===== config.mk =====
export PLATFORM = ihp-sg13g2
export DESIGN_NAME = uart_tx_arbiter
export DESIGN_NICKNAME = d
export VERILOG_FILES = /design/src/rtl/uart_pkg.sv /design/src/rtl/uart_tx_arbiter_rr_picker.sv /design/src/rtl/uart_tx_arbiter.sv
export SDC_FILE = /design/constraint.sdc
export NUM_CORES = 1
export LEC_CHECK = 0
export ABC_AREA = 1
export CORE_UTILIZATION = 27
export CTS_CLUSTER_DIAMETER = 100
export CTS_CLUSTER_SIZE = 4
export DETAILED_ROUTE_END_ITERATION = 10
export DONT_BUFFER_PORTS = 1
export PLACE_DENSITY = 0.45
export SKIP_CTS_REPAIR_TIMING = 1
export SYNTH_ARGS = -nofsm -noshare
export SYNTH_HDL_FRONTEND = slang
export SYNTH_SLANG_ARGS = --single-unit

===== constraint.sdc =====
create_clock -name clk -period 4 [get_ports clk]
set_clock_uncertainty 0.1 [all_clocks]
set_input_delay 0.8 -clock clk [delete_from_list [all_inputs] [get_ports clk]]
set_output_delay 0.8 -clock clk [all_outputs]
set_load 0.005 [all_outputs]

===== src/rtl/uart_pkg.sv =====
// uart_pkg: definitions shared by the UART tx/rx units and the tx arbiter.
//   BYTE_W      - UART payload width.
//   DIV_RATIO   - default baud divider shared with the tx/rx units
//                 (50 MHz / 115200 baud).
//   arb_state_t - tx arbiter FSM states.
package uart_pkg;
  localparam int BYTE_W    = 8;
  localparam int DIV_RATIO = 434;

  typedef enum logic [2:0] {
    IDLE,
    START,
    WAIT_ACK,
    WAIT_DONE,
    GAP
  } arb_state_t;
endpackage


===== src/rtl/uart_tx_arbiter_rr_picker.sv =====
// rr_picker: combinational first-set search over vld, beginning at ptr and
// wrapping modulo N_REQ.
//   vld   in  N_REQ  request vector
//   ptr   in  IDX_W  search start index (must be < N_REQ)
//   found out 1      some bit of vld is set
//   idx   out IDX_W  index of the first set bit at or after ptr
module rr_picker #(
  parameter int N_REQ = 4,
  parameter int IDX_W = $clog2(N_REQ)
) (
  input  logic [N_REQ-1:0] vld,
  input  logic [IDX_W-1:0] ptr,
  output logic             found,
  output logic [IDX_W-1:0] idx
);
  int j;

  // Scan offsets from farthest to nearest so the nearest hit is written last.
  always_comb begin
    found = 1'b0;
    idx   = '0;
    j     = 0;
    for (int i = N_REQ - 1; i >= 0; i--) begin
      j = int'(ptr) + i;
      if (j >= N_REQ) j = j - N_REQ;
      if (vld[IDX_W'(j)]) begin
        found = 1'b1;
        idx   = IDX_W'(j);
      end
    end
  end
endmodule


===== src/rtl/uart_tx_arbiter.sv =====
// uart_tx_arbiter: shares one UART transmitter between N_REQ byte sources.
// Accepts one byte per transaction (one-hot ready pulse), pulses act to the
// transmitter, owns it until busy_t falls, then enforces GAP_CYCLES idle
// cycles. A transmitter that never raises busy_t within ACK_TIMEOUT cycles
// sets the sticky err flag and the byte is dropped.
//   clk, rst        clock, asynchronous active-low reset
//   req_valid/data  per-requester byte offer (data stable while valid)
//   req_ready       one-hot one-cycle accept pulse
//   tx_data, act    registered byte and start pulse to the transmitter
//   busy_t          transmitter busy
//   grant_id        current/last owner
//   arb_busy        accept .. end of gap
//   err             sticky acknowledge timeout
// Build option: UART_ARB_FIXED_PRIO_EN selects fixed priority (lowest index
// wins, no pointer register) instead of round-robin.
module uart_tx_arbiter
  import uart_pkg::*;
#(
  parameter  int N_REQ       = 4,
  parameter  int ACK_TIMEOUT = 8,
  parameter  int GAP_CYCLES  = 2,
  localparam int GID_W       = $clog2(N_REQ)
) (
  input  logic                         clk,
  input  logic                         rst,
  input  logic [N_REQ-1:0]             req_valid,
  input  logic [N_REQ-1:0][BYTE_W-1:0] req_data,
  output logic [N_REQ-1:0]             req_ready,
  output logic [BYTE_W-1:0]            tx_data,
  output logic                         act,
  input  logic                         busy_t,
  output logic [GID_W-1:0]             grant_id,
  output logic                         arb_busy,
  output logic                         err
);
  localparam int CNT_MAX = (ACK_TIMEOUT > GAP_CYCLES) ? ACK_TIMEOUT : GAP_CYCLES;
  localparam int CNT_W   = $clog2(CNT_MAX + 1);

  arb_state_t               state_q, state_d;
  logic [CNT_W-1:0]         cnt_q, cnt_d, cnt_inc;
  logic [N_REQ-1:0]         ready_q, ready_d;
  logic [BYTE_W-1:0]        tx_data_q, tx_data_d;
  logic                     act_q, act_d;
  logic [GID_W-1:0]         gid_q, gid_d;
  logic                     arb_busy_q, arb_busy_d;
  logic                     err_q, err_d;
  logic [GID_W-1:0]         pick_ptr;
  logic                     found;
  logic [GID_W-1:0]         win;

`ifdef UART_ARB_FIXED_PRIO_EN
  assign pick_ptr = '0;
`else
  logic [GID_W-1:0] ptr_q, ptr_d;
  assign pick_ptr = ptr_q;
`endif

  rr_picker #(.N_REQ(N_REQ), .IDX_W(GID_W)) u_pick (
    .vld   (req_valid),
    .ptr   (pick_ptr),
    .found (found),
    .idx   (win)
  );

  assign cnt_inc = cnt_q + CNT_W'(1);

  always_comb begin
    state_d    = state_q;
    cnt_d      = cnt_q;
    ready_d    = '0;
    tx_data_d  = tx_data_q;
    act_d      = 1'b0;
    gid_d      = gid_q;
    arb_busy_d = arb_busy_q;
    err_d      = err_q;
`ifndef UART_ARB_FIXED_PRIO_EN
    ptr_d      = ptr_q;
`endif
    case (state_q)
      IDLE: begin
        // A busy transmitter we did not start is never handed a new byte.
        if (found && !busy_t) begin
          ready_d[win] = 1'b1;
          tx_data_d    = req_data[win];
          gid_d        = win;
          arb_busy_d   = 1'b1;
`ifndef UART_ARB_FIXED_PRIO_EN
          ptr_d        = (win == GID_W'(N_REQ - 1)) ? '0 : win + GID_W'(1);
`endif
          state_d      = START;
        end
      end
      START: begin
        act_d   = 1'b1;
        cnt_d   = '0;
        state_d = WAIT_ACK;
      end
      WAIT_ACK: begin
        if (busy_t) begin
          state_d = WAIT_DONE;
        end else if (cnt_inc == CNT_W'(ACK_TIMEOUT)) begin
          err_d = 1'b1;
          cnt_d = '0;
          if (GAP_CYCLES == 0) begin
            state_d    = IDLE;
            arb_busy_d = 1'b0;
          end else begin
            state_d = GAP;
          end
        end else begin
          cnt_d = cnt_inc;
        end
      end
      WAIT_DONE: begin
        if (!busy_t) begin
          cnt_d = '0;
          if (GAP_CYCLES == 0) begin
            state_d    = IDLE;
            arb_busy_d = 1'b0;
          end else begin
            state_d = GAP;
          end
        end
      end
      GAP: begin
        if (cnt_inc == CNT_W'(GAP_CYCLES)) begin
          state_d    = IDLE;
          arb_busy_d = 1'b0;
        end else begin
          cnt_d = cnt_inc;
        end
      end
      default: state_d = IDLE;
    endcase
  end

  always_ff @(posedge clk or negedge rst) begin
    if (!rst) begin
      state_q    <= IDLE;
      cnt_q      <= '0;
      ready_q    <= '0;
      tx_data_q  <= '0;
      act_q      <= 1'b0;
      gid_q      <= '0;
      arb_busy_q <= 1'b0;
      err_q      <= 1'b0;
    end else begin
      state_q    <= state_d;
      cnt_q      <= cnt_d;
      ready_q    <= ready_d;
      tx_data_q  <= tx_data_d;
      act_q      <= act_d;
      gid_q      <= gid_d;
      arb_busy_q <= arb_busy_d;
      err_q      <= err_d;
    end
  end

`ifndef UART_ARB_FIXED_PRIO_EN
  always_ff @(posedge clk or negedge rst) begin
    if (!rst) ptr_q <= '0;
    else      ptr_q <= ptr_d;
  end
`endif

  assign req_ready = ready_q;
  assign tx_data   = tx_data_q;
  assign act       = act_q;
  assign grant_id  = gid_q;
  assign arb_busy  = arb_busy_q;
  assign err       = err_q;
endmodule

# [Word-level counts from Yosys, hierarchy flattened]
# Cells that the tools add are included.
[totals] ff_bits=26 in_bits=39
[classes] addsub=9 n_bitwise=1 n_eq_ne=13 n_reduce_logical=11 n_mux=46 n_lt_le_gt_ge=10
[op_table] cell="$mux 4" count=6
[op_table] cell="$mux 2" count=9
[op_table] cell="$bmux 8 s2" count=1
[op_table] cell="$lt 2x4->1 const B" count=4
[op_table] cell="$mux 1" count=16
[op_table] cell="$pmux 4 s4" count=1
[op_table] cell="$mux 3" count=5
[op_table] cell="$pmux 3 s5" count=1
[op_table] cell="$ne 2x2->1 const B" count=5
[op_table] cell="$ge 3x3->1 const B" count=3
[op_table] cell="$bmux 1 s2" count=4
[op_table] cell="$mux 8" count=1
[op_table] cell="$reduce_and 4->1" count=2
[op_table] cell="$sub 2x1->2 const B" count=4
[op_table] cell="$add 2x2->3 const B" count=2
[op_table] cell="$eq 3x2->1 const B" count=2
[op_table] cell="$reduce_and 3->1" count=2
[op_table] cell="$add 4x1->4 const B" count=1
[op_table] cell="$eq 4x2->1 const B" count=1
[op_table] cell="$eq 4x4->1 const B" count=1
[op_table] cell="$reduce_bool 4->1" count=1
[op_table] cell="$add 2x1->3 const B" count=1
[op_table] cell="$eq 3x1->1 const B" count=1
[op_table] cell="$eq 3x3->1 const B" count=1
[op_table] cell="14 further kinds" count=15

# [Depth between registers and ports, before layout]
[logic_depth] depth_word=16 depth_mapped=16

# [By module]
# Synthesis repeated with hierarchy kept, for this count alone.
[hier_totals] hier_cells=209 area_unflattened_um2=2937.5
[by_module_without_submodules] mod="uart_tx_arbiter" instances=1 cells_each=171 seq_area_each_um2=1273.7 area_each_um2=2536.5
[by_module_without_submodules] mod="rr_picker" instances=1 cells_each=38 seq_area_each_um2=0.0 area_each_um2=401.0

# [Worst setup path after synthesis]
# No wires, ideal clock.
[synth_timing] kind="input to register" start="input port req_valid[2]" end="register tx_data_q[3], in the netlist tx_data[3]" required_time_ns=3.782 path_buffers=2 cell_stages=12 arrival_time_ns=1.609 setup_slack_ns=2.172 cell_sequence="nor2_1 or2_1 nand2b_2 nand2b_1 nand2_1 nor2b_1 buf_4 inv_4 buf_4 a21oi_1 nor2b_1 nor2_1"
[synth_between] elab_chain_cells=9 elab_cells_between_ends=24
[synth_lines] item="start, declared" line="uart_tx_arbiter.sv:26" source="input logic [N_REQ-1:0] req_valid,"
[synth_lines] item="$bmux 1 s2" line="uart_tx_arbiter_rr_picker.sv:26" source="if (vld[IDX_W'(j)]) begin"
[synth_lines] item="$mux 1 (implied by the code) (2 in a row)" line="uart_tx_arbiter_rr_picker.sv:26"
[synth_lines] item="$mux 2 or $mux 1 (tied branches) (4 in a row)" line="uart_tx_arbiter_rr_picker.sv:26"
[synth_lines] item="$bmux 8 s2 or $logic_and 1x1->1 (tied branches)" line="uart_tx_arbiter.sv:84, uart_tx_arbiter.sv:82"
[synth_lines] item="$mux 8 (implied by the code) or $reduce_and 2->1 (tied branches)"
[synth_lines] item="end signal, assigned" line="uart_tx_arbiter.sv:151" source="tx_data_q <= tx_data_d;"
[synth_lines] item="end, declared" line="uart_tx_arbiter.sv:42" source="logic [BYTE_W-1:0] tx_data_q, tx_data_d;"
# Parallel ways exist; a longest one is shown, timed or not. The select of a mux whose other input is x is not followed.
# A chain may end at the register's enable or synchronous reset.

# [Final worst setup path]
[layout_timing] start="input port req_valid[2]" end="register tx_data_q[1], in the netlist tx_data[1]"
# Same word-level chain as after synthesis.

==> results_dict.tcl <==
set metrics [dict create \
    antenna_found_initial 0 \
    hpwl_microns 5020 \
    min_delay_worst_endpoint "act" \
    synth_area_per_cell_sq_um 13.6 \
    r2r_cells 13 \
    cts-root-buf "buf_4" \
    cts_tree "done" \
    dp_slack_ns 1.69 \
    wl_metal2_microns 3130 \
    dr_total_vias 1310 \
    io_pins 56 \
    setup_viol 0 \
    worst_slack_ns 1.95 \
    netlist_area_sq_um 2960 \
    wl_microns 6180 \
    worstPathMaxFanout 7 \
    crit_chain "nor2_1, or2_1, nand2b_2, nand2b_1, nand2_1, nor2b_1, inv_4, buf_1, buf_1, a21oi_1, nor2b_1, nor2_1" \
    die_w_microns 140 \
    diodes 0 \
    wl_per_cell_microns 27.4 \
    synthTopCellsByArea "dfrbpq_1 43%, nand2_1 8.8%, nand3_1 8.6%" \
    grt_max_degree 27 \
    synth_nets 256 \
    r2r_start "pick_ptr[0]" \
    cp-end-kind "flop" \
    final_hold_viol_count 0 \
    cp_data_arrival_time_ns 2.04 \
    grt_overflow 0 \
    viasPerCell 5.80 \
    ant_nets 0 \
    crit_family "simple AND/OR/NAND/NOR gates" \
    rsz0062_at_grt "false" \
    num_rows 27 \
    die_h_microns 140 \
    core_sq_um 10600 \
    final_cells 226 \
    timing.rr.end "tx_data[1]" \
    grt_pass1_vias 1466 \
    grt_pass1_wl_microns 9540 \
    seq_area_frac_synth_pct 43.0 \
    fin_nets 265 \
    syn_to_final_growth_pct 0.368 \
    cap_violations 0 \
    tap_cells 0 \
    crit_buf_inv 3 \
    timing.fmax_mhz 488 \
    yosys_warnings 1 \
    min_delay_path_depth 1 \
    drc 0 \
    drv_fanout 0 \
    layout_commonest_cell "nand2_1" \
    initial_core_util_pct 27.9 \
    layout_common_cells "36 x nand2_1, 28 x nand3_1, 27 x nor2_1" \
    grt.total_usage_pct 4.46 \
    final_max_slew_viol_count 0 \
    cpPeakStageDelay_ns 0.26 \
    drt_iter0_drc 39 \
    synth_cell_types 24 \
    numPortBuffers 0 \
    highest_layer "Metal4" \
    worst_slew_pin_slew_ns 0.309 \
    hold_start "state_q[2]" \
    wl_metal3_microns 3020 \
    cts_made_buffers 5 \
    clk_latency_ns 0.19 \
    hp-class "flop to flop" \
    fin_crit_ns 2.05 \
    synth-seq-cells 26 \
    syn_inst 217 \
    finalCritPeriodShare_pct 51.3 \
    first_pass_iters 4 \
    start_kind "input pin" \
    cts_sinks 26 \
    dp.cells 219 \
    slowest_stage "nor2b_1" \
    routed-wl-metal4_microns 24 \
    synth_top_area_share_pct 43.0 \
    htreeDepth 2 \
    critical_path_class "input pin to flop" \
    fill_cells 763 \
    clk_path_buf_depth 2 \
    drive_above_1_share_pct 11.1 \
    slew-limit-headroom_pct 87.7 \
    outcome "complete, no violations" \
    multi_input_area_sq_um 1410 \
    required_ns 3.99 \
    dieArea_sq_um 19500 \
    register_area_sq_um 1270 \
    gp_congestion 0.529 \
    fin_setup_tns_ns 0 \
    clk_pin_slew_ns 0.05 \
    yosys.area.top_type "dfrbpq_1" \
    reg2reg_setup_slack_ns 2.06 \
]
==> metrics by stage <==
step                      instance area [sq um]  hold slack, ns  util (%)
after floorplan                            2960           0.159         -
after global placement                     2890           0.180      27.2
after detailed placement                   2890           0.177      27.2
after CTS                                  2970           0.190      28.0
after global routing                       2970           0.207      28.0
final                                      2970           0.191      28.0
==> synth_stat cells <==
cell type / count
nor2_2: 7
nand4_1: 2
buf_16: 1
nand2_2: 7
buf_2: 1
buf_4: 2
a21o_1: 1
a21oi_1: 16
nand2_1: 36
xnor2_1: 1
nor2b_1: 13
nor3_2: 2
o21ai_1: 6
or2_1: 1
inv_1: 21
nand3_1: 28
nand2b_1: 5
nand2b_2: 1
xor2_1: 1
dfrbpq_1: 26
inv_4: 3
nor3_1: 7
buf_8: 2
nor2_1: 27
==> state kept, by name (all words and copies together) (netlist names) <==
register / flops
tx_data: 8
cnt_q: 4
req_ready: 4
state_q: 3
grant_id: 2
pick_ptr: 2
act: 1
arb_busy: 1
err: 1
==> per-layer routing <==
layer,vias to the layer above,GRT usage [%]
Metal1,733,-
Metal2,569,10.1
Metal3,8,7.95
Metal4,0,0
Metal5,-,0
==> cells by family after synthesis <==
family	synth area share, %
AOI/OAI and AO/OA	7.17
and+or+nand+nor	39.5
buffers and inverters	9.38
xor gates and xnor gates	0.980
DFF	43.0
==> layout make-up <==
| type | count | area share, % |
|---|---|---|
| clock buffer | 5 | 2.44 |
| clock inverter | 2 | 0.366 |
| inverter | 24 | 4.95 |
| multi-input combinational | 161 | 47.4 |
| sequential | 26 | 42.9 |
| timing repair buffer | 8 | 1.95 |
==> worst max path at each step <==
stage,start,to,slack (ns),depth (start not counted)
floorplan,req_valid[2],tx_data[3],2.17,12
global placement,req_valid[2],tx_data[0],1.70,12
detailed placement,req_valid[2],tx_data[1],1.69,12
CTS,req_valid[2],tx_data[1],1.92,12
global route,req_valid[0],tx_data[0],1.77,12
finish,req_valid[2],tx_data[1],1.95,12
Power is left out: the tool's default activity adds up to more than one toggle a clock period on the data nets, which glitch-free logic cannot reach.
